This run uses the ASAP7 PDK with modified .lib files. The gates' delay, capacitance and power values were changed, so the results differ from those of the original ASAP7. The other PDK files (.lef, .gds, wire RC) are unchanged.

## src/rtl/div_pkg.sv

```systemverilog
// Shared definitions for the sequential restoring divider: state encoding
// and default widths.
package div_pkg;

    localparam int DIV_WIDTH = 16;
    localparam int DIV_CNT_W = $clog2(DIV_WIDTH);

    typedef enum logic [1:0] {
        IDLE,
        RUN,
        DONE
    } state_t;

endpackage

```

## src/rtl/div_step.sv

```systemverilog
// One restoring-division iteration: shift the next dividend bit into the
// partial remainder, trial-subtract the divisor, keep the result if non-negative.
module div_step #(
    parameter int WIDTH = 16
) (
    input  logic [WIDTH-1:0] p,
    input  logic [WIDTH-1:0] q,
    input  logic [WIDTH-1:0] divisor,
    output logic [WIDTH-1:0] p_next,
    output logic [WIDTH-1:0] q_next
);

    logic [WIDTH:0] shifted;
    logic [WIDTH:0] diff;

    assign shifted = {p, q[WIDTH-1]};
    assign diff    = shifted - {1'b0, divisor};

    // A negative trial keeps the shifted value; its top bit is then always 0
    // because the partial remainder entering the step is below the divisor.
    assign p_next = diff[WIDTH] ? shifted[WIDTH-1:0] : diff[WIDTH-1:0];
    assign q_next = {q[WIDTH-2:0], ~diff[WIDTH]};

endmodule

```

## src/rtl/divide_seq.sv

```systemverilog
// Sequential unsigned restoring divider, one quotient bit per clock, with a
// start/busy/done handshake and a one-cycle divide-by-zero shortcut.
module divide_seq
    import div_pkg::*;
#(
    parameter int WIDTH = DIV_WIDTH
) (
    input  logic             clk,
    input  logic             reset,
    input  logic             start,
    input  logic [WIDTH-1:0] dividend,
    input  logic [WIDTH-1:0] divisor,
    output logic [WIDTH-1:0] quotient,
    output logic [WIDTH-1:0] remainder,
    output logic             busy,
    output logic             done,
    output logic             div_by_zero
);

    localparam int CNT_W = $clog2(WIDTH);

    state_t           state;
    state_t           next_state;
    logic             zero_pend;
    logic [WIDTH-1:0] p;
    logic [WIDTH-1:0] q;
    logic [WIDTH-1:0] dvsr;
    logic [WIDTH-1:0] p_next;
    logic [WIDTH-1:0] q_next;
    logic [CNT_W-1:0] count;
    logic             accept;
    logic             accept_run;
    logic             accept_zero;
    logic             last_step;
    logic             busy_next;
    logic             done_next;

    // The cycle after a divide-by-zero capture is not RUN, but it must not
    // accept another request before the result is published.
    assign accept      = start && (state != RUN) && !zero_pend;
    assign accept_run  = accept && (divisor != '0);
    assign accept_zero = accept && (divisor == '0);
    assign last_step   = (state == RUN) && (count == CNT_W'(WIDTH - 1));

    div_step #(
        .WIDTH(WIDTH)
    ) u_step (
        .p      (p),
        .q      (q),
        .divisor(dvsr),
        .p_next (p_next),
        .q_next (q_next)
    );

    // NOTE: sequential state uses non-blocking assignments so every register
    // samples pre-edge values, independent of statement order.
    always_ff @(posedge clk or posedge reset) begin
        if (reset) begin
            state <= IDLE;
            busy  <= 1'b0;
            done  <= 1'b0;
        end else begin
            state <= next_state;
            busy  <= busy_next;
            done  <= done_next;
        end
    end

    // NOTE: default assignment first so no path through the case infers a latch.
    always_comb begin
        next_state = state;
        case (state)
            IDLE, DONE: begin
                if (zero_pend)       next_state = DONE;
                else if (accept_run) next_state = RUN;
                else                 next_state = IDLE;
            end
            RUN:     if (last_step) next_state = DONE;
            default: next_state = IDLE;
        endcase
    end

    // Handshake outputs are registered from the next state, so they line up
    // with the state register and never depend combinationally on inputs.
    always_comb begin
        busy_next = (next_state == RUN);
        done_next = (next_state == DONE);
    end

    always_ff @(posedge clk or posedge reset) begin
        if (reset) begin
            zero_pend   <= 1'b0;
            p           <= '0;
            q           <= '0;
            dvsr        <= '0;
            count       <= '0;
            quotient    <= '0;
            remainder   <= '0;
            div_by_zero <= 1'b0;
        end else begin
            zero_pend <= accept_zero;
            if (accept) begin
                p     <= '0;
                q     <= dividend;
                dvsr  <= divisor;
                count <= '0;
            end else if (state == RUN) begin
                p     <= p_next;
                q     <= q_next;
                count <= count + 1'b1;
                if (last_step) begin
                    quotient    <= q_next;
                    remainder   <= p_next;
                    div_by_zero <= 1'b0;
                end
            end
            if (zero_pend) begin
                quotient    <= '1;
                remainder   <= q;
                div_by_zero <= 1'b1;
            end
        end
    end

endmodule
```

## config.mk

```make
export PLATFORM = asap7
export DESIGN_NAME = divide_seq
export DESIGN_NICKNAME = d
export VERILOG_FILES = /design/src/rtl/div_pkg.sv /design/src/rtl/div_step.sv /design/src/rtl/divide_seq.sv
export SDC_FILE = /design/constraint.sdc
export NUM_CORES = 1
export LEC_CHECK = 0
export BUFFER_PORTS_ARGS = -buffer_cell BUFx2_ASAP7_75t_R
export CORE_MARGIN = 1
export CORE_UTILIZATION = 60
export CORNER = WC
export CTS_BUF_LIST = BUFx8_ASAP7_75t_R
export CTS_CLUSTER_DIAMETER = 5
export DETAILED_ROUTE_END_ITERATION = 16
export GPL_TIMING_DRIVEN = 0
export HOLD_SLACK_MARGIN = 8.0
export MAX_ROUTING_LAYER = M5
export PLACE_DENSITY = 0.91
export SKIP_LAST_GASP = 1
export SLEW_MARGIN = 10
export SYNTH_ARGS = -nofsm -noshare
export SYNTH_HDL_FRONTEND = slang
export SYNTH_SLANG_ARGS = --single-unit
export WC_NLDM_LIB_FILES = /design/modified/asap7sc7p5t_AO_RVT_SS_nldm_211120.lib /design/modified/asap7sc7p5t_INVBUF_RVT_SS_nldm_220122.lib /design/modified/asap7sc7p5t_OA_RVT_SS_nldm_211120.lib /design/modified/asap7sc7p5t_SIMPLE_RVT_SS_nldm_211120.lib /design/modified/asap7sc7p5t_SEQ_RVT_SS_nldm_220123.lib
```

## constraint.sdc

```tcl
# times in ps, capacitances in fF
create_clock -name clk -period 764 [get_ports clk]
set_input_delay 38.2 -clock clk [delete_from_list [all_inputs] [get_ports clk]]
set_output_delay 38.2 -clock clk [all_outputs]
set_load 10 [all_outputs]
```

## asap7_excerpts/config.mk

```make
# Some lines of asap7/config.mk
# A value set with ?= is a default, which the design's own settings replace.
export DONT_USE_CELLS          = *x1p*_ASAP7* *xp*_ASAP7*
export DONT_USE_CELLS          += SDF* ICG*
export PLACE_DENSITY ?= 0.60
export MIN_ROUTING_LAYER       ?= M2
export MIN_CLK_ROUTING_LAYER   ?= M4
export MAX_ROUTING_LAYER       ?= M7
```

## asap7_excerpts/tech.lef

```lef
# Some lines of asap7/lef/asap7_tech_1x_201209.lef
LAYER M1
  TYPE ROUTING ;
  DIRECTION VERTICAL ;
  PITCH 0.036 ;
  WIDTH 0.018 ;
END M1
LAYER M2
  TYPE ROUTING ;
  DIRECTION HORIZONTAL ;
  WIDTH 0.018 ;
  PITCH 0.045 0.036 ;
END M2
LAYER M3
  TYPE ROUTING ;
  DIRECTION VERTICAL ;
  PITCH 0.036 ;
  WIDTH 0.018 ;
END M3
LAYER M4
  TYPE ROUTING ;
  DIRECTION HORIZONTAL ;
  PITCH 0.048 ;
  WIDTH 0.024 ;
END M4
LAYER M5
  TYPE ROUTING ;
  DIRECTION VERTICAL ;
  PITCH 0.048 ;
  WIDTH 0.024 ;
END M5
LAYER M6
  TYPE ROUTING ;
  DIRECTION HORIZONTAL ;
  PITCH 0.064 ;
  WIDTH 0.032 ;
END M6
LAYER M7
  TYPE ROUTING ;
  DIRECTION VERTICAL ;
  PITCH 0.064 ;
  WIDTH 0.032 ;
  TYPE ROUTING ;
  DIRECTION VERTICAL ;
END M7
# Some lines of asap7/lef/asap7sc7p5t_28_R_1x_220121a.lef
SITE asap7sc7p5t
  CLASS CORE ;
  SIZE 0.054 BY 0.270 ;
END asap7sc7p5t
```

## asap7_excerpts/setRC.tcl

```tcl
# Some lines of asap7/setRC.tcl
# Resistance in kohm and capacitance in fF, per um of wire. Final timing uses extracted values instead.
set_layer_rc -layer M2 -resistance 4.62311E-02 -capacitance 1.84542E-01
set_layer_rc -layer M3 -resistance 3.63251E-02 -capacitance 1.53955E-01
set_layer_rc -layer M4 -resistance 2.03083E-02 -capacitance 1.89434E-01
set_layer_rc -layer M5 -resistance 1.93005E-02 -capacitance 1.71593E-01
set_layer_rc -layer M6 -resistance 1.18619E-02 -capacitance 1.76146E-01
set_layer_rc -layer M7 -resistance 1.25311E-02 -capacitance 1.47030E-01
set_wire_rc -signal -resistance 3.23151E-02 -capacitance 1.73323E-01
set_wire_rc -clock -resistance 5.13971E-02 -capacitance 1.44549E-01
```

## asap7_excerpts/modified/cells.lib

```liberty
/* Modified .lib (not the original ASAP7 values) */
/* Excerpt of the modified library that the flow read. Cells: for some kinds of gate, the type with
   the most instances after synthesis of run 1. Some cells of the worst setup path after synthesis
   of run 1 are included. Delay tables are given for some arcs of that path, cut to the rows and
   columns near its slews and loads. Of an arc's conditions, only those that set its delay on the
   path are kept. Further tables are examples, with their first few index points only. All files
   have the units and conditions of the first. Other cells, attributes and tables are omitted. */
/* /design/modified/asap7sc7p5t_AO_RVT_SS_nldm_211120.lib (modified) */
library (asap7sc7p5t_AO_RVT_SS_nldm_211120) {
  delay_model : table_lookup;
  capacitive_load_unit (1,ff);
  leakage_power_unit : "1pW";
  time_unit : "1ps";
  voltage_unit : "1V";
  nom_voltage : 0.63;
  lu_table_template (delay_template_7x7_x1) {
    variable_1 : input_net_transition;
    variable_2 : total_output_net_capacitance;
  }
  cell (AO21x1_ASAP7_75t_R) {
    area : 0.08748;
    leakage_power () {
      value : 2074.24;
    }
    pin (Y) {
      direction : output;
      function : "(A1 * A2) + (B)";
    }
    pin (A1) {
      direction : input;
      capacitance : 0.39617;
      rise_capacitance : 0.39617;
      fall_capacitance : 0.390436;
    }
    pin (A2) {
      direction : input;
      capacitance : 0.406754;
      rise_capacitance : 0.406571;
      fall_capacitance : 0.406754;
    }
    pin (B) {
      direction : input;
      capacitance : 0.407439;
      rise_capacitance : 0.404513;
      fall_capacitance : 0.407439;
    }
  }
  cell (AO221x1_ASAP7_75t_R) {
    area : 0.1458;
    pin (Y) {
      direction : output;
      function : "(A1 * A2) + (B1 * B2) + (C)";
      timing () {
        related_pin : "B1";
        timing_sense : positive_unate;
        timing_type : combinational;
        when : "(A1 * !A2 * B2 * !C)";
        cell_fall (delay_template_7x7_x1) {
          index_1 ("10, 20");
          index_2 ("0.72, 1.44");
          values ( \
            "28.0429, 31.6672", \
            "29.5316, 33.1634" \
          );
        }
      }
    }
    pin (A1) {
      direction : input;
      capacitance : 0.336609;
      rise_capacitance : 0.334426;
      fall_capacitance : 0.336609;
    }
    pin (A2) {
      direction : input;
      capacitance : 0.311594;
      rise_capacitance : 0.310894;
      fall_capacitance : 0.311594;
    }
    pin (B1) {
      direction : input;
      capacitance : 0.372415;
      rise_capacitance : 0.37233;
      fall_capacitance : 0.372415;
    }
    pin (B2) {
      direction : input;
      capacitance : 0.347317;
      rise_capacitance : 0.347317;
      fall_capacitance : 0.344167;
    }
    pin (C) {
      direction : input;
      capacitance : 0.344879;
      rise_capacitance : 0.341653;
      fall_capacitance : 0.344879;
    }
  }
}
/* /design/modified/asap7sc7p5t_INVBUF_RVT_SS_nldm_220122.lib (modified) */
library (asap7sc7p5t_INVBUF_RVT_SS_nldm_211120) {
  lu_table_template (delay_template_7x7_x1) {
    variable_1 : input_net_transition;
    variable_2 : total_output_net_capacitance;
  }
  power_lut_template (power_template_7x7_x1) {
    variable_1 : input_transition_time;
    variable_2 : total_output_net_capacitance;
  }
  cell (BUFx2_ASAP7_75t_R) {
    area : 0.0729;
    leakage_power () {
      value : 4375.29;
    }
    pin (Y) {
      direction : output;
      function : "A";
      internal_power () {
        related_pin : "A";
        rise_power (power_template_7x7_x1) {
          index_1 ("5, 10");
          index_2 ("1.44, 2.88");
          values ( \
            "0.134195, 0.140308", \
            "0.13234, 0.138248" \
          );
        }
      }
    }
    pin (A) {
      direction : input;
      capacitance : 0.440655;
      rise_capacitance : 0.440655;
      fall_capacitance : 0.440546;
    }
  }
  cell (BUFx3_ASAP7_75t_R) {
    area : 0.08748;
    pin (Y) {
      direction : output;
      function : "A";
      timing () {
        related_pin : "A";
        timing_sense : positive_unate;
        timing_type : combinational;
        cell_fall (delay_template_7x7_x1) {
          index_1 ("10, 20");
          index_2 ("1.44, 2.88, 5.76");
          values ( \
            "16.3878, 18.4875, 21.9845", \
            "18.6536, 20.7553, 24.2608" \
          );
        }
      }
    }
    pin (A) {
      direction : input;
      capacitance : 0.511305;
      rise_capacitance : 0.511261;
      fall_capacitance : 0.511305;
    }
  }
  cell (INVx1_ASAP7_75t_R) {
    area : 0.04374;
    leakage_power () {
      value : 919.305;
    }
    pin (Y) {
      direction : output;
      function : "!A";
      timing () {
        related_pin : "A";
        timing_sense : negative_unate;
        timing_type : combinational;
        cell_rise (delay_template_7x7_x1) {
          index_1 ("10, 20, 40");
          index_2 ("0.72, 1.44, 2.88");
          values ( \
            "9.24735, 12.9758, 20.296", \
            "12.0159, 15.8228, 23.1593", \
            "15.9325, 21.1927, 29.1556" \
          );
        }
      }
    }
    pin (A) {
      direction : input;
      capacitance : 0.4688;
      rise_capacitance : 0.4688;
      fall_capacitance : 0.468271;
    }
  }
}
/* /design/modified/asap7sc7p5t_OA_RVT_SS_nldm_211120.lib (modified) */
library (asap7sc7p5t_OA_RVT_SS_nldm_211120) {
  lu_table_template (delay_template_7x7_x1) {
    variable_1 : input_net_transition;
    variable_2 : total_output_net_capacitance;
  }
  cell (OA211x2_ASAP7_75t_R) {
    area : 0.11664;
    pin (Y) {
      direction : output;
      function : "(A1 * B * C) + (A2 * B * C)";
      timing () {
        related_pin : "A2";
        timing_sense : positive_unate;
        timing_type : combinational;
        cell_fall (delay_template_7x7_x1) {
          index_1 ("5, 10, 20");
          index_2 ("1.44, 2.88, 5.76");
          values ( \
            "36.9862, 41.6383, 49.027", \
            "38.0049, 42.6529, 50.0053", \
            "39.8641, 44.501, 51.8869" \
          );
        }
      }
    }
    pin (A1) {
      direction : input;
      capacitance : 0.343914;
      rise_capacitance : 0.342041;
      fall_capacitance : 0.343914;
    }
    pin (A2) {
      direction : input;
      capacitance : 0.365866;
      rise_capacitance : 0.365866;
      fall_capacitance : 0.365524;
    }
    pin (B) {
      direction : input;
      capacitance : 0.277356;
      rise_capacitance : 0.277356;
      fall_capacitance : 0.273551;
    }
    pin (C) {
      direction : input;
      capacitance : 0.285119;
      rise_capacitance : 0.285119;
      fall_capacitance : 0.279884;
    }
  }
  cell (OA21x2_ASAP7_75t_R) {
    area : 0.10206;
    leakage_power () {
      value : 3868.3;
    }
    pin (Y) {
      direction : output;
      function : "(A1 * B) + (A2 * B)";
    }
    pin (A1) {
      direction : input;
      capacitance : 0.389884;
      rise_capacitance : 0.386332;
      fall_capacitance : 0.389884;
    }
    pin (A2) {
      direction : input;
      capacitance : 0.412622;
      rise_capacitance : 0.412622;
      fall_capacitance : 0.41203;
    }
    pin (B) {
      direction : input;
      capacitance : 0.404022;
      rise_capacitance : 0.404022;
      fall_capacitance : 0.399416;
    }
  }
}
/* /design/modified/asap7sc7p5t_SIMPLE_RVT_SS_nldm_211120.lib (modified) */
library (asap7sc7p5t_SIMPLE_RVT_SS_nldm_211120) {
  lu_table_template (delay_template_7x7_x1) {
    variable_1 : input_net_transition;
    variable_2 : total_output_net_capacitance;
  }
  power_lut_template (power_template_7x7_x1) {
    variable_1 : input_transition_time;
    variable_2 : total_output_net_capacitance;
  }
  cell (AND2x2_ASAP7_75t_R) {
    area : 0.08748;
    pin (Y) {
      direction : output;
      function : "(A * B)";
      timing () {
        related_pin : "B";
        timing_sense : positive_unate;
        timing_type : combinational;
        cell_rise (delay_template_7x7_x1) {
          index_1 ("20, 40, 80");
          index_2 ("1.44, 2.88, 5.76");
          values ( \
            "31.8765, 37.373, 47.0877", \
            "37.9799, 43.454, 53.1473", \
            "46.9175, 52.5532, 62.4325" \
          );
        }
      }
    }
    pin (A) {
      direction : input;
      capacitance : 0.353522;
      rise_capacitance : 0.353522;
      fall_capacitance : 0.345352;
    }
    pin (B) {
      direction : input;
      capacitance : 0.387407;
      rise_capacitance : 0.387012;
      fall_capacitance : 0.387407;
    }
  }
  cell (AND3x1_ASAP7_75t_R) {
    area : 0.08748;
    leakage_power () {
      value : 2744.2;
    }
    pin (Y) {
      direction : output;
      function : "(A * B * C)";
    }
    pin (A) {
      direction : input;
      capacitance : 0.433448;
      rise_capacitance : 0.432166;
      fall_capacitance : 0.433448;
    }
    pin (B) {
      direction : input;
      capacitance : 0.403795;
      rise_capacitance : 0.403795;
      fall_capacitance : 0.396567;
    }
    pin (C) {
      direction : input;
      capacitance : 0.403171;
      rise_capacitance : 0.403171;
      fall_capacitance : 0.394547;
    }
  }
  cell (FAx1_ASAP7_75t_R) {
    area : 0.20412;
    pin (CON) {
      direction : output;
      function : "(!A * !B) + (!A * !CI) + (!B * !CI)";
      timing () {
        related_pin : "CI";
        timing_sense : negative_unate;
        timing_type : combinational;
        when : "(A * !B)";
        cell_fall (delay_template_7x7_x1) {
          index_1 ("10, 20");
          index_2 ("1.44, 2.88");
          values ( \
            "25.6157, 37.3551", \
            "28.5437, 40.2845" \
          );
        }
      }
    }
    pin (SN) {
      direction : output;
      function : "(A * B * !CI) + (A * !B * CI) + (!A * B * CI) + (!A * !B * !CI)";
    }
    pin (A) {
      direction : input;
      capacitance : 1.46284;
      rise_capacitance : 1.46284;
      fall_capacitance : 1.45996;
    }
    pin (B) {
      direction : input;
      capacitance : 1.6006;
      rise_capacitance : 1.59971;
      fall_capacitance : 1.6006;
    }
    pin (CI) {
      direction : input;
      capacitance : 1.21461;
      rise_capacitance : 1.2106;
      fall_capacitance : 1.21461;
    }
  }
  cell (MAJx2_ASAP7_75t_R) {
    area : 0.13122;
    leakage_power () {
      value : 5004.61;
    }
    pin (Y) {
      direction : output;
      function : "(A * B) + (A * C) + (B * C)";
    }
    pin (A) {
      direction : input;
      capacitance : 0.483616;
      rise_capacitance : 0.483367;
      fall_capacitance : 0.483616;
    }
    pin (B) {
      direction : input;
      capacitance : 0.91022;
      rise_capacitance : 0.902912;
      fall_capacitance : 0.91022;
    }
    pin (C) {
      direction : input;
      capacitance : 0.76788;
      rise_capacitance : 0.76788;
      fall_capacitance : 0.766395;
    }
  }
  cell (NAND2x1_ASAP7_75t_R) {
    area : 0.08748;
    leakage_power () {
      value : 1754.23;
    }
    pin (Y) {
      direction : output;
      function : "(!A) + (!B)";
      timing () {
        related_pin : "A";
        timing_sense : negative_unate;
        timing_type : combinational;
        cell_rise (delay_template_7x7_x1) {
          index_1 ("5, 10, 20");
          index_2 ("0.72, 1.44");
          values ( \
            "14.0395, 18.4912", \
            "15.5816, 20.0715", \
            "18.8996, 23.3623" \
          );
        }
      }
      internal_power () {
        related_pin : "B";
        rise_power (power_template_7x7_x1) {
          index_1 ("5, 10, 20");
          index_2 ("0.72, 1.44, 2.88");
          values ( \
            "0.151737, 0.156483, 0.159936", \
            "0.145505, 0.151448, 0.155564", \
            "0.140666, 0.143872, 0.149872" \
          );
        }
      }
    }
    pin (A) {
      direction : input;
      capacitance : 0.860156;
      rise_capacitance : 0.860156;
      fall_capacitance : 0.829951;
    }
    pin (B) {
      direction : input;
      capacitance : 0.859733;
      rise_capacitance : 0.859647;
      fall_capacitance : 0.859733;
    }
  }
  cell (NOR2x1_ASAP7_75t_R) {
    area : 0.08748;
    leakage_power () {
      value : 1947.64;
    }
    pin (Y) {
      direction : output;
      function : "(!A * !B)";
      timing () {
        related_pin : "A";
        timing_sense : negative_unate;
        timing_type : combinational;
        cell_rise (delay_template_7x7_x1) {
          index_1 ("5, 10");
          index_2 ("0.72, 1.44");
          values ( \
            "9.34295, 12.4585", \
            "10.4365, 13.5751" \
          );
        }
      }
    }
    pin (A) {
      direction : input;
      capacitance : 0.799174;
      rise_capacitance : 0.776128;
      fall_capacitance : 0.799174;
    }
    pin (B) {
      direction : input;
      capacitance : 0.812306;
      rise_capacitance : 0.812306;
      fall_capacitance : 0.810841;
    }
  }
  cell (OR3x1_ASAP7_75t_R) {
    area : 0.08748;
    leakage_power () {
      value : 1586.3;
    }
    pin (Y) {
      direction : output;
      function : "(A) + (B) + (C)";
    }
    pin (A) {
      direction : input;
      capacitance : 0.422868;
      rise_capacitance : 0.422868;
      fall_capacitance : 0.422298;
    }
    pin (B) {
      direction : input;
      capacitance : 0.393395;
      rise_capacitance : 0.388318;
      fall_capacitance : 0.393395;
    }
    pin (C) {
      direction : input;
      capacitance : 0.393796;
      rise_capacitance : 0.386917;
      fall_capacitance : 0.393796;
    }
  }
  cell (OR4x1_ASAP7_75t_R) {
    area : 0.10206;
    pin (Y) {
      direction : output;
      function : "(A) + (B) + (C) + (D)";
      timing () {
        related_pin : "D";
        timing_sense : positive_unate;
        timing_type : combinational;
        cell_fall (delay_template_7x7_x1) {
          index_1 ("5, 10, 20");
          index_2 ("0.72, 1.44");
          values ( \
            "55.7445, 61.9147", \
            "56.7519, 62.9354", \
            "58.5109, 64.7024" \
          );
        }
      }
    }
    pin (A) {
      direction : input;
      capacitance : 0.426571;
      rise_capacitance : 0.426571;
      fall_capacitance : 0.424401;
    }
    pin (B) {
      direction : input;
      capacitance : 0.392608;
      rise_capacitance : 0.38768;
      fall_capacitance : 0.392608;
    }
    pin (C) {
      direction : input;
      capacitance : 0.389507;
      rise_capacitance : 0.383419;
      fall_capacitance : 0.389507;
    }
    pin (D) {
      direction : input;
      capacitance : 0.404208;
      rise_capacitance : 0.396774;
      fall_capacitance : 0.404208;
    }
  }
  cell (TIEHIx1_ASAP7_75t_R) {
    area : 0.04374;
    leakage_power () {
      value : 1.42194;
    }
    pin (H) {
      direction : output;
      function : "1";
    }
  }
  cell (XNOR2x1_ASAP7_75t_R) {
    area : 0.17496;
    pin (Y) {
      direction : output;
      function : "(A * B) + (!A * !B)";
      timing () {
        related_pin : "B";
        timing_sense : positive_unate;
        timing_type : combinational;
        when : "A";
        cell_fall (delay_template_7x7_x1) {
          index_1 ("5, 10, 20");
          index_2 ("0.72, 1.44, 2.88");
          values ( \
            "22.5314, 25.8386, 31.8472", \
            "24.1013, 27.4069, 33.4183", \
            "27.2878, 30.597, 36.5981" \
          );
        }
      }
    }
    pin (A) {
      direction : input;
      capacitance : 1.36524;
      rise_capacitance : 1.35353;
      fall_capacitance : 1.36524;
    }
    pin (B) {
      direction : input;
      capacitance : 1.37388;
      rise_capacitance : 1.36824;
      fall_capacitance : 1.37388;
    }
  }
  cell (XNOR2x2_ASAP7_75t_R) {
    area : 0.16038;
    leakage_power () {
      value : 5838.33;
    }
    pin (Y) {
      direction : output;
      function : "(A * B) + (!A * !B)";
    }
    pin (A) {
      direction : input;
      capacitance : 0.884147;
      rise_capacitance : 0.883349;
      fall_capacitance : 0.884147;
    }
    pin (B) {
      direction : input;
      capacitance : 0.841615;
      rise_capacitance : 0.841615;
      fall_capacitance : 0.758175;
    }
  }
}
/* /design/modified/asap7sc7p5t_SEQ_RVT_SS_nldm_220123.lib (modified) */
library (asap7sc7p5t_SEQ_RVT_SS_nldm_220123) {
  lu_table_template (delay_template_7x7) {
    variable_1 : input_net_transition;
    variable_2 : total_output_net_capacitance;
  }
  power_lut_template (passive_power_template_7x1) {
    variable_1 : input_transition_time;
  }
  cell (DFFASRHQNx1_ASAP7_75t_R) {
    area : 0.37908;
    leakage_power () {
      value : 5165.66;
    }
    pin (QN) {
      direction : output;
      function : "IQN";
      timing () {
        related_pin : "CLK";
        timing_sense : non_unate;
        timing_type : rising_edge;
        cell_fall (delay_template_7x7) {
          index_1 ("5, 10");
          index_2 ("0.72, 1.44, 2.88");
          values ( \
            "55.4383, 61.8919, 71.6869", \
            "56.7024, 63.1706, 72.9675" \
          );
        }
      }
    }
    pin (CLK) {
      direction : input;
      capacitance : 0.342846;
      rise_capacitance : 0.342846;
      fall_capacitance : 0.342383;
      internal_power () {
        when : "(!D * !RESETN * !SETN * !QN)";
        rise_power (passive_power_template_7x1) {
          index_1 ("5, 10, 20");
          values ( \
            "0.176182, 0.174878, 0.172811" \
          );
        }
      }
    }
    pin (D) {
      direction : input;
      capacitance : 0.416971;
      rise_capacitance : 0.416971;
      fall_capacitance : 0.412137;
    }
    pin (RESETN) {
      direction : input;
      capacitance : 0.55618;
      rise_capacitance : 0.55618;
      fall_capacitance : 0.553842;
    }
    pin (SETN) {
      direction : input;
      capacitance : 0.810864;
      rise_capacitance : 0.810864;
      fall_capacitance : 0.810461;
    }
    ff (IQN,IQNN) {
      clear : "!SETN";
      clocked_on : "CLK";
      next_state : "!D";
      preset : "!RESETN";
    }
  }
}
```

The following results are with the modified .lib, not the original.
### Cells and area after synthesis of run 1, for the excerpt's cell types

Cells by type
* BUFx2: number 90, area of all instances 6.561 um^2
* DFFASRHQNx1: number 88, area of all instances 33.359 um^2
* INVx1: number 80, area of all instances 3.499 um^2
* NAND2x1: number 66, area of all instances 5.774 um^2
* AO21x1: number 50, area of all instances 4.374 um^2
* OA21x2: number 36, area of all instances 3.674 um^2
* OA211x2: number 22, area of all instances 2.566 um^2
* XNOR2x2: number 21, area of all instances 3.368 um^2
* AND3x1: number 20, area of all instances 1.750 um^2
* AND2x2: number 17, area of all instances 1.487 um^2
* XNOR2x1: number 11, area of all instances 1.925 um^2
* NOR2x1: number 11, area of all instances 0.962 um^2
* AO221x1: number 10, area of all instances 1.458 um^2
* OR3x1: number 9, area of all instances 0.787 um^2
* MAJx2: number 8, area of all instances 1.050 um^2
* OR4x1: number 4, area of all instances 0.408 um^2
* BUFx3: number 2, area of all instances 0.175 um^2
* FAx1: number 1, area of all instances 0.204 um^2
* TIEHIx1: number 1, area of all instances 0.044 um^2
* other types (15): number 70, area of all instances 8.792 um^2
* total: number 617, area of all instances 82.217 um^2

### Slew, load and delay along the worst setup path after synthesis of run 1

No wires, ideal clock.

* kind: reg-to-reg
* clock arrival at the launching flip-flop: 0.0 ps

Arcs
* DFFASRHQNx1: arc CLK to QN, edges rise to fall, input slew 0.0 ps, load 1.25 fF, cell delay 58.9 ps
* INVx1: arc A to Y, edges fall to rise, input slew 29.1 ps, load 2.68 fF, cell delay 24.8 ps
* AND2x2: arc B to Y, edges rise to rise, input slew 35.1 ps, load 1.21 fF, cell delay 35.6 ps
* FAx1: arc CI to CON, edges rise to fall, input slew 16.9 ps, load 1.64 fF, cell delay 29.3 ps
* MAJx2: arc C to Y, edges fall to fall, input slew 47.0 ps, load 0.78 fF, cell delay 45.4 ps
* OA211x2: arc A2 to Y, edges fall to fall, input slew 14.5 ps, load 1.56 fF, cell delay 39.2 ps
* OA21x2: arc A1 to Y, edges fall to fall, input slew 19.1 ps, load 1.19 fF, cell delay 29.5 ps
* AO221x1: arc B1 to Y, edges fall to fall, input slew 12.6 ps, load 1.37 fF, cell delay 31.7 ps
* XNOR2x1: arc B to Y, edges fall to fall, input slew 17.0 ps, load 1.32 fF, cell delay 29.1 ps
* BUFx6f: arc A to Y, edges fall to fall, input slew 20.6 ps, load 4.33 fF, cell delay 19.0 ps
* AND3x1: arc C to Y, edges fall to fall, input slew 9.1 ps, load 0.39 fF, cell delay 21.1 ps
* OA21x2: arc A1 to Y, edges fall to fall, input slew 9.8 ps, load 0.40 fF, cell delay 25.6 ps
* OR4x1: arc D to Y, edges fall to fall, input slew 9.7 ps, load 0.51 fF, cell delay 54.9 ps
* BUFx3: arc A to Y, edges fall to fall, input slew 19.8 ps, load 0.41 fF, cell delay 17.1 ps

* arrival: 461.3 ps
* data required time: 757.2 ps
* path slack: 295.9 ps

The following results are with the modified .lib, not the original.
==> results by group, run 1 <==
Pwr
  • Max VDD drop: 2933 uV
  • Gate power share: 0.624
  • Leak pwr: ~1600 nW
  • Internal power: between 300 and 400 uW
  • Switching share of power: 0.4529
  • Pwr/cell area: 7477 nW/um2
  • NetSw: roughly 330 uW
  • Sequential power share: 0.278
  • Clock power frac: 0.097

Timing
  • Max-slew violation count: 0
  • Fin. Hold Viols: 0
  • Worst-margin pin slew: 100.4 ps
  • Period utilization: 0.6679
  • RSZ-0062 raised after global routing: false
  • TNS Setup: 0 ps
  • Setup violators final: 0
  • Final Skew: 2.562 ps
  • Period minus WS final: between 500 and 600 ps
  • Worst slew margin: 0.6864
  • Fmax: around 2000 MHz

Yosys
  • Most common cell in the netlist: BUFx2
  • Mapped cell area: around 80 um2
  • Synth Instances: 617
  • Post-synth top area cell: DFFASRHQNx1
  • Most frequent cells after synthesis: BUFx2 (90), DFFASRHQNx1 (88), INVx1 (80)
  • Dominant synthesized flop cell: DFFASRHQNx1
  • Yosys warning total: 1
  • Top cell type's share of synthesized area: 0.4057
  • Post-synthesis sequential area ratio: 0.4057
  • Synth area leaders: DFFASRHQNx1 (41%), BUFx2 (8.0%), NAND2x1 (7.0%), AO21x1 (5.3%), OA21x2 (4.5%)
  • Post-synth ARST share: 1.000
  • Yosys reg bits: between 80 and 90
  • Post-synth cell types: 34
  • Avg Inst Size Synth: 0.1333 um2

CTS
  • Hold buffer count at cts: 0
  • Post_cts resized: 0
  • CTS Root Cell: BUFx8
  • Skew-Pair Late Insertion Delay: between 40 and 50 ps
  • # clock sinks: 88
  • H-tree Lvls: 3
  • Clk pin slew, worst setup/hold paths: 15 ps
  • CTS max path bufs: 2
  • Post-CTS Setup Repair Bufs: 0
  • TritonCTS clock tree: built
  • Cts bufs inserted: 9

Worst hold path
  • HP Class: primary input to async pin

Final layout
  • ANT cells: 0
  • Share of cells above drive strength 1: 0.3704
  • Final Cell Area: about 96 um2
  • Synth-to-Final Area Change: 17.34%
  • Nets: around 820

Setup path
  • Reg2reg setup slack: about 250 ps
  • Element type at the critical path end: flop
  • Crit path max fanout: 10
  • Worst Setup Path Type: flop to flop
  • Worst path cell trace: INVx1, AND2x2, FAx1, MAJx2, OA211x2, OA21x2, AO221x1, XNOR2x1, BUFx6f, AND3x1, OA21x2, OR4x1, BUFx3
  • Slowest-stage cell, CP: DFFASRHQNx1
  • CP most frequent cell: OA21x2
  • Max incr delay on CP: approximately 70 ps
  • Crit path DAT: around 550 ps
  • Buf+Inv Stages, Crit Path: 3
  • Worst EP required: 805 ps
  • CP startpoint kind: flop
  • CP top delay family: compound AO/OA/AOI/OAI gates

Routing
  • First DRT Iteration DRCs: between 150 and 200
  • Drt pass-1 iters: 4
  • Routed via count: roughly 6000
  • Final wirelength: ~1700 um
  • Wirelength per Cell: approximately 1.9 um
  • Residual DRC: 0
  • Remaining antenna violation count: 0
  • Vias per std cell: 6.896

Placed design
  • Placer Congestion: a little under 0.7
  • Hpwl dp: around 1300 um
  • Area after DPL: between 90 and 100 um2
  • Number of port buffers: 69

Global route
  • Global route overflow: 0
  • Grt M3 use: 0.2236
  • Gr busiest metal: M2
  • Vias in the first global route: roughly 5700
  • First-pass GRT wire length: 2698 um
  • Largest net degree at the start of global routing: 34
  • Total GRT Usage: 0.1435
  • Global-route M2 utilization: 0.2417
  • M4 global-route usage: 0.02851

Outcome
  • Outcome: finished, final reports clean

Die
  • Initial core utilization: 0.6071
  • Ports: 70
  • Core ar.: ~140 um2
  • Die footprint: 187.8 um2
  • Row count: 43
  • Die Span X: about 14 um
  • DIE HEIGHT: around 14 um

Run
  • Max-cap violation count: 0
registers in the layout, summed over array words and instances (netlist names), 4 cells and up:
signal / flops
dvsr: 16
p: 16
q: 16
quotient: 16
remainder: 16
count: 4
metal layers:
metal / part of all wire / wire [um] / vias to the layer above
M4: 0.13 / 224 / 75
M3: 0.50 / 835 / 536
M7: 0 / 0 / -
M2: 0.32 / 537 / 3207
M5: 0.044 / 74 / 0
M1: - / - / 2230
M6: 0 / 0 / 0
placed cells by master (no fill, tap or decap), drive strengths merged, types with 12 or more instances in the layout:
master / n
AND2: 18
AND3: 20
AO21: 50
AO32: 14
AOI21: 16
BUF: 174
DFFASRHQN: 88
INV: 86
NAND2: 66
OA21: 36
OA211: 22
OAI21: 12
TIEHI: 88
XNOR2: 32
area by class of cell:
class / instances / area, um2
Clock buffer: 10 / 1.750
Tap cell: 86 / 2.508
Fill cell: 645 / 38.94
Tie cell: 88 / 3.849
Sequential cell: 88 / 33.36
Multi-Input combinational cell: 355 / 38.43
Buffer: 93 / 6.882
Clock inverter: 6 / 0.4957
Inverter: 80 / 3.528
Timing Repair Buffer: 71 / 5.672
through the flow:
stage / cells / worst slack, ps / util / hold slack, ps / power, mW
floorplan: 704 / 295.9 / - / 52.14 / 0.5736
global placement: 859 / 271.3 / 0.6909 / 55.07 / 0.6369
detailed placement: 861 / 261.9 / 0.6958 / 58.42 / 0.6474
CTS: 877 / 259.4 / 0.7124 / 15.60 / 0.7184
global route: 877 / 240.9 / 0.7124 / 14.38 / 0.7475
finish: 877 / 253.7 / 0.7124 / 13.30 / 0.7214
final timing paths:
path	from	endpoint	cells after the start
setup reg to reg	dvsr[0]	remainder[0]	13
hold / removal	reset	dvsr[14]	2
setup / recovery	dvsr[0]	remainder[0]	13
max in group asynchronous	reset	q[6]	4
hold reg to reg	q[12]	q[13]	1
min in group clk	divisor[1]	dvsr[1]	3
worst reg2reg max path, stage delays in order (launching register included):
cell and delay, ps:
DFFASRHQNx1 70, INVx1 32, AND2x2 39, FAx1 31, MAJx2 48, OA211x2 42
OA21x2 32, AO221x1 34, XNOR2x1 33, BUFx6f 22, AND3x1 23, OA21x2 26
OR4x1 58, BUFx3 18
cell families after synthesis:
group | count (synthesis) | share of synthesized area
AOI/OAI and AO/OA | 176 | 0.2367
xor gates and xnor gates | 33 | 0.06632
adders and majority gates | 9 | 0.01525
buffers and inverters | 173 | 0.1263
DFF | 88 | 0.4057
other | 1 | 0.0005320
and+or+nand+nor | 137 | 0.1491
power groups by stage:
stage / clock network, mW / registers (mW) / logic (mW)
3_5_place_dp: 0 / 0.201 / 0.446
3_3_place_gp: 0 / 0.200 / 0.437
4_1_cts: 0.0701 / 0.200 / 0.448
6_report: 0.0703 / 0.201 / 0.450
5_1_grt: 0.0733 / 0.204 / 0.470
2_1_floorplan: 0 / 0.191 / 0.383
Note: power is estimated with default switching activity, not from simulation.
==> run 2: changes to the inputs <==
CORE_UTILIZATION = 55   (was 60)
PLACE_DENSITY = 0.88   (was 0.91)
clock period = 440 ps   (was 764 ps; I/O delays follow)
The following results are with the modified .lib, not the original.
==> run 2 against run 1 <==
The flow now finishes with violations (setup timing). Sequential cell count stayed put. Design area up 1.1%. Die area grew 7.7%. Core utilization is 3.7 points lower. Sequential power rose by 72%. Sequential share of layout area is 0.38 points lower.
==> results by group, run 2 (synthesis results as in run 1) <==
Die
  • Ports: 70
  • DIE HEIGHT: around 14 um
  • Initial core utilization: 0.5696
  • Core ar.: approximately 140 um2
  • Row count: 44
  • Die footprint: around 200 um2
  • Die Span X: between 10 and 15 um

CTS
  • CTS max path bufs: 2
  • CTS Root Cell: BUFx8
  • TritonCTS clock tree: built
  • H-tree Lvls: 3
  • # clock sinks: 88
  • Skew-Pair Late Insertion Delay: roughly 46 ps
  • Cts bufs inserted: 9
  • Clk pin slew, worst setup/hold paths: ~15 ps

Timing
  • Worst setup margin: -25.14 ps
  • Final Skew: 4.124 ps
  • Period utilization: 1.057
  • RSZ-0062 raised after global routing: true
  • Period minus WS final: 465.1 ps
  • Max-slew violation count: 0
  • Fin. Hold Viols: 0
  • Worst-margin pin slew: around 84 ps
  • Setup violators final: 30
  • Worst slew margin: 0.7380
  • Fmax: between 2000 and 2500 MHz

Final layout
  • Synth-to-Final Area Change: 18.64%
  • Share of cells above drive strength 1: 0.3775
  • Commonest non-fill, non-tap cell in the layout: BUFx2
  • Nets: approximately 830
  • ANT cells: 0
  • Most frequent cells in the layout: BUFx2 (157), DFFASRHQNx1 (88), TIEHIx1 (88), INVx1 (79), NAND2x1 (66)
  • Layout Cells excl Fill: between 800 and 900
  • Fillcell total: 695

Placed design
  • Hpwl dp: between 1000 and 1500 um
  • Number of port buffers: 69
  • Placed insts: ~860
  • Placer Congestion: approximately 0.71

Routing
  • First DRT Iteration DRCs: 195
  • Residual DRC: 0
  • M2 WL: 572 um
  • Routed via count: ~6200
  • Drt pass-1 iters: 4
  • Final wirelength: between 1500 and 2000 um
  • DR top layer: M5
  • M3 WL: 917 um
  • M4 Wirelength: 216 um
  • Wirelength per Cell: 2.008 um
  • Remaining antenna violation count: 0
  • Vias per std cell: a little under 7

Setup path
  • Critical Path Source: dvsr[0]
  • CP Capture Point: remainder[0]
  • Worst R2R Path Depth: 13
  • R2R Path End: remainder[0]
  • Reg2reg setup slack: -25 ps
  • Crit path max fanout: 10
  • Element type at the critical path end: flop
  • Launching point of the worst reg2reg path: dvsr[0]
  • Worst Setup Path Type: flop to flop
  • CP startpoint kind: flop
  • Worst EP required: 480 ps
  • Crit path DAT: around 500 ps

Global route
  • Global route overflow: 0
  • Vias in the first global route: approximately 5600
  • Total GRT Usage: 0.1443
  • First-pass GRT wire length: between 2000 and 3000 um
  • Largest net degree at the start of global routing: 40

Outcome
  • Outcome: finished, violations left
  • Failing checks: setup timing

Pwr
  • Final Power: 1.277 mW
  • Max VDD drop: between 3000 and 4000 uV
  • Leak pwr: roughly 1600 nW
  • Pwr/cell area: ~13000 nW/um2

Worst hold path
  • HP Class: primary input to flop
  • Start point of the worst hold path: divisor[10]

Run
  • Max-cap violation count: 0
-- run 2: cell count changes in the layout (fill, tap and decap cells not counted), sizes merged --
cell	previous run	this run
BUF	174	183
-- run 2: worst max-delay path: stages (launching register included) --
cell         delay, ps
DFFASRHQNx1         69
INVx2               16
AND2x4              27
FAx1                26
MAJx2               45
OA211x2             40
OA21x2              30
AO221x1             33
XNOR2x1             30
BUFx6f              20
AND3x1              25
OA21x2              27
OR4x1               52
BUFx3               17
-- run 2: layout make-up --
type	count	area (um2)	share of cell area
plain buffers	91	6.853	0.07025
clock inverters	6	0.5249	0.005381
tie cells	88	3.849	0.03946
well taps	88	2.566	0.02631
clock buffers	10	1.750	0.01794
flip-flops and latches	88	33.36	0.3420
multi-input cells	355	38.49	0.3946
inverters	80	3.543	0.03632
repair buffers	82	6.605	0.06771
-- run 2: how the worst min path moves through the flow --
stage	to	slack [ps]	cells after the start
2_1_floorplan	dvsr[13]	49	2
3_3_place_gp	q[13]	55	1
3_5_place_dp	dvsr[3]	38	2
4_1_cts	dvsr[10]	16	3
5_1_grt	dvsr[14]	15	3
6_report	dvsr[10]	17	3
-- run 2: stage by stage --
step / TNS (ps) / setup WS (ps) / area, um2 / util / hold slack (ps)
2_1_floorplan: -16.33 / -11.29 / 86.09 / - / 48.83
3_3_place_gp: -669.4 / -32.14 / 93.69 / 0.6491 / 54.73
3_5_place_dp: -759.3 / -33.61 / 94.36 / 0.6537 / 37.95
4_1_cts: -63.37 / -11.63 / 97.26 / 0.6738 / 15.87
5_1_grt: -525.4 / -29.90 / 97.54 / 0.6758 / 15.49
6_report: -311.7 / -25.14 / 97.54 / 0.6758 / 17.12
-- run 2: metal layers --
| layer | track usage | vias to the layer above |
|---|---|---|
| M3 | 0.2350 | 500 |
| M7 | - | - |
| M6 | - | 0 |
| M5 | 0.03681 | 0 |
| M1 | - | 2252 |
| M4 | 0.02125 | 65 |
| M2 | 0.2465 | 3342 |
-- run 2: repair_timing --
item                       CTS  global route
resized for setup            2             3
setup endpoints to repair   33            33
hold endpoints to repair    16             0
hold buffers                 2             0
pin swaps                    1             4
setup buffers                5             4
-- run 2: power breakdown --
part	leakage, nW	total (mW)	switching (mW)	internal (mW)
Clock	87.6	0.123	0.0586	0.0648
Combinational	1260	0.808	0.435	0.372
Sequential	273	0.345	0.0841	0.261
==> run 3: changes to the inputs <==
ABC_AREA = 1   (was default)
The following results are with the modified .lib, not the original.
==> run 3 against run 2 <==
The flow now finishes without violations. Worst setup slack improved by 47 ps. Clock power fell by 4%. Clock skew fell by 1.1 ps. Design area rose by 8.2%. Sequential cell count did not move. Core utilization fell by 2.6 points. Combinational power rose by 29%. Via count rose by 1.8%. Sequential power rose by 7.5%. Global-route usage fell by 1.1 points. Largest power group unchanged.
==> results by group, run 3 <==
Global route
  • Largest net degree at the start of global routing: 44
  • Vias in the first global route: just under 6000
  • First-pass GRT wire length: about 2900 um
  • Global route overflow: 0
  • Total GRT Usage: 0.1337

Routing
  • M2 WL: slightly above 600 um
  • M4 Wirelength: 213 um
  • Remaining antenna violation count: 0
  • M3 WL: between 900 and 1000 um
  • Vias per std cell: roughly 6.6
  • Routed via count: approximately 6300
  • Final wirelength: around 1800 um
  • Drt pass-1 iters: 5
  • DR top layer: M5
  • Wirelength per Cell: 1.948 um
  • Residual DRC: 0
  • First DRT Iteration DRCs: around 150

Yosys
  • Most common cell in the netlist: NOR2x1
  • Top cell type's share of synthesized area: 0.3676
  • Post-synthesis compound-gate area fraction: 0.2782
  • Xor/xnor share of the synthesized area: 0.01767
  • Post-synthesis sequential area ratio: 0.3676
  • Yosys reg bits: 88
  • Synth Instances: ~670
  • Post-synth top area cell: DFFASRHQNx1
  • Adder-Cell Fraction of Synth Area: 0.002249
  • Synth area leaders: DFFASRHQNx1 (37%), NOR2x1 (12%), OAI21x1 (7.2%), INVx1 (4.9%), AO31x2 (4.6%)
  • Yosys warning total: 1
  • Mapped cell area: 90.76 um2
  • Area share of and/or/nand/nor cells after synthesis: 0.2061
  • Post-synth ARST share: 1.000
  • Post-synth cell types: 37
  • Most frequent cells after synthesis: NOR2x1 (129), INVx1 (101), DFFASRHQNx1 (88)
  • Avg Inst Size Synth: about 0.13 um2
  • Main combinational cell family by area after synthesis: compound AO/OA/AOI/OAI gates
  • Dominant synthesized flop cell: DFFASRHQNx1

Setup path
  • Crit path DAT: roughly 440 ps
  • CP startpoint kind: flop
  • Worst Setup Path Type: flop to flop
  • Worst EP required: roughly 460 ps
  • Element type at the critical path end: flop
  • Crit path max fanout: 10

Die
  • Die footprint: 220.4 um2
  • Row count: 47
  • DIE HEIGHT: ~15 um
  • Initial core utilization: 0.5588
  • Core ar.: 162.4 um2
  • Die Span X: about 15 um
  • Ports: 70

Timing
  • Period utilization: 0.9505
  • Worst-margin pin slew: slightly below 90 ps
  • Fin. Hold Viols: 0
  • Final Skew: between 2 and 3 ps
  • Period minus WS final: ~420 ps
  • Worst slew margin: 0.7251
  • Fmax: about 2400 MHz
  • Hold Slack: approximately 9.4 ps
  • RSZ-0062 raised after global routing: false
  • Max-slew violation count: 0
  • Setup violators final: 0
  • TNS Setup: 0 ps

Pwr
  • Pwr/cell area: ~14000 nW/um2
  • Gate power share: 0.679
  • Leak pwr: ~1500 nW
  • Sequential power share: 0.243
  • Max VDD drop: about 4000 uV
  • Clock power frac: 0.077
  • NetSw: around 830 uW
  • Switching share of power: 0.5433
  • Internal power: approximately 700 uW

Outcome
  • Outcome: finished, final reports clean

Run
  • Max-cap violation count: 0

CTS
  • # clock sinks: 88
  • CTS max path bufs: 2
  • H-tree Lvls: 3
  • CTS Root Cell: BUFx8
  • Clk pin slew, worst setup/hold paths: between 15 and 20 ps
  • Cts bufs inserted: 9
  • Skew-Pair Late Insertion Delay: approximately 46 ps
  • TritonCTS clock tree: built

Final layout
  • Commonest non-fill, non-tap cell in the layout: NOR2x1
  • Synth-to-Final Area Change: 16.31%
  • Nets: approximately 880
  • Most frequent cells in the layout: NOR2x1 (129), BUFx2 (125), INVx1 (101), DFFASRHQNx1 (88), TIEHIx1 (88)
  • ANT cells: 0
  • Multi-input logic area: around 46 um2
  • Fillcell total: a little over 800
  • Share of cells above drive strength 1: 0.2835
  • Sequential Area: ~33 um2

Placed design
  • Number of port buffers: a little under 70
  • Hpwl dp: roughly 1500 um
  • Placer Congestion: a little over 0.6

Worst hold path
  • HP Class: primary input to flop
-- run 3: layout make-up --
type	instances	share of cell area
Multi-Input combinational cell	393	0.4336
Inverter	130	0.06064
Clock buffer	9	0.01492
Tap cell	94	0.02597
Timing Repair Buffer	74	0.05580
Tie cell	88	0.03646
Sequential cell	88	0.3160
Clock inverter	7	0.007182
Buffer	61	0.04945
-- run 3: worst paths after layout --
check / startpoint / endpoint / slack (ps) / depth (start not counted)
min in group asynchronous: reset / remainder[3] / 21 / 4
max reg2reg: q[15] / remainder[11] / 22 / 12
max: q[15] / remainder[11] / 22 / 12
min: dividend[0] / q[0] / 9 / 4
max in group asynchronous: reset / dvsr[11] / 332 / 6
min reg2reg: quotient[4] / quotient[4] / 53 / 1
-- run 3: logic make-up after synthesis --
group	Yosys count
other cells	1
buf+inv	191
simple gates	193
xor+xnor	10
flops	88
compound gates	189
fa+ha+maj	1
-- run 3: worst max-delay path, cell delays in order, from the launching register on --
cell         delay, ps
DFFASRHQNx1         71
INVx1               33
NOR2x1              18
FAx1                42
OAI21x1             26
AOI21x1             28
INVx2               12
OAI21x1             30
AOI211x1            50
BUFx6f              33
OAI21x1             15
OAI21x1             18
OAI21x1             14
-- run 3: what timing repair did --
action | 4_1_cts | 5_1_grt
endpoints found under the hold margin | 20 | 0
hold buffers | 3 | 0
setup buffers | 0 | 0
resized for setup | 0 | 0
-- run 3: layer usage --
layer | track usage | vias to the layer above
M1 | - | 2387
M2 | 0.2313 | 3456
M5 | 0.02036 | 0
M4 | 0.02521 | 57
M6 | - | 0
M7 | - | -
M3 | 0.2209 | 367
-- run 3: power groups by stage --
stage / Clock (mW) / Sequential [mW] / Combinational (mW)
after floorplan: 0 / 0.358 / 0.881
after global placement: 0 / 0.371 / 1.01
after detailed placement: 0 / 0.373 / 1.03
after CTS: 0.118 / 0.371 / 1.03
after global routing: 0.124 / 0.379 / 1.09
final: 0.118 / 0.371 / 1.04
-- run 3: metrics by stage --
step	power, mW	utilization	setup WS (ps)	instances	instance area [um2]
6_report	1.525	0.6500	21.77	944	105.6
2_1_floorplan	1.239	-	71.56	760	94.57
3_3_place_gp	1.383	0.6301	31.73	923	102.3
5_1_grt	1.590	0.6500	4.970	944	105.6
3_5_place_dp	1.400	0.6343	25.18	925	103.0
4_1_cts	1.524	0.6500	23.64	944	105.6
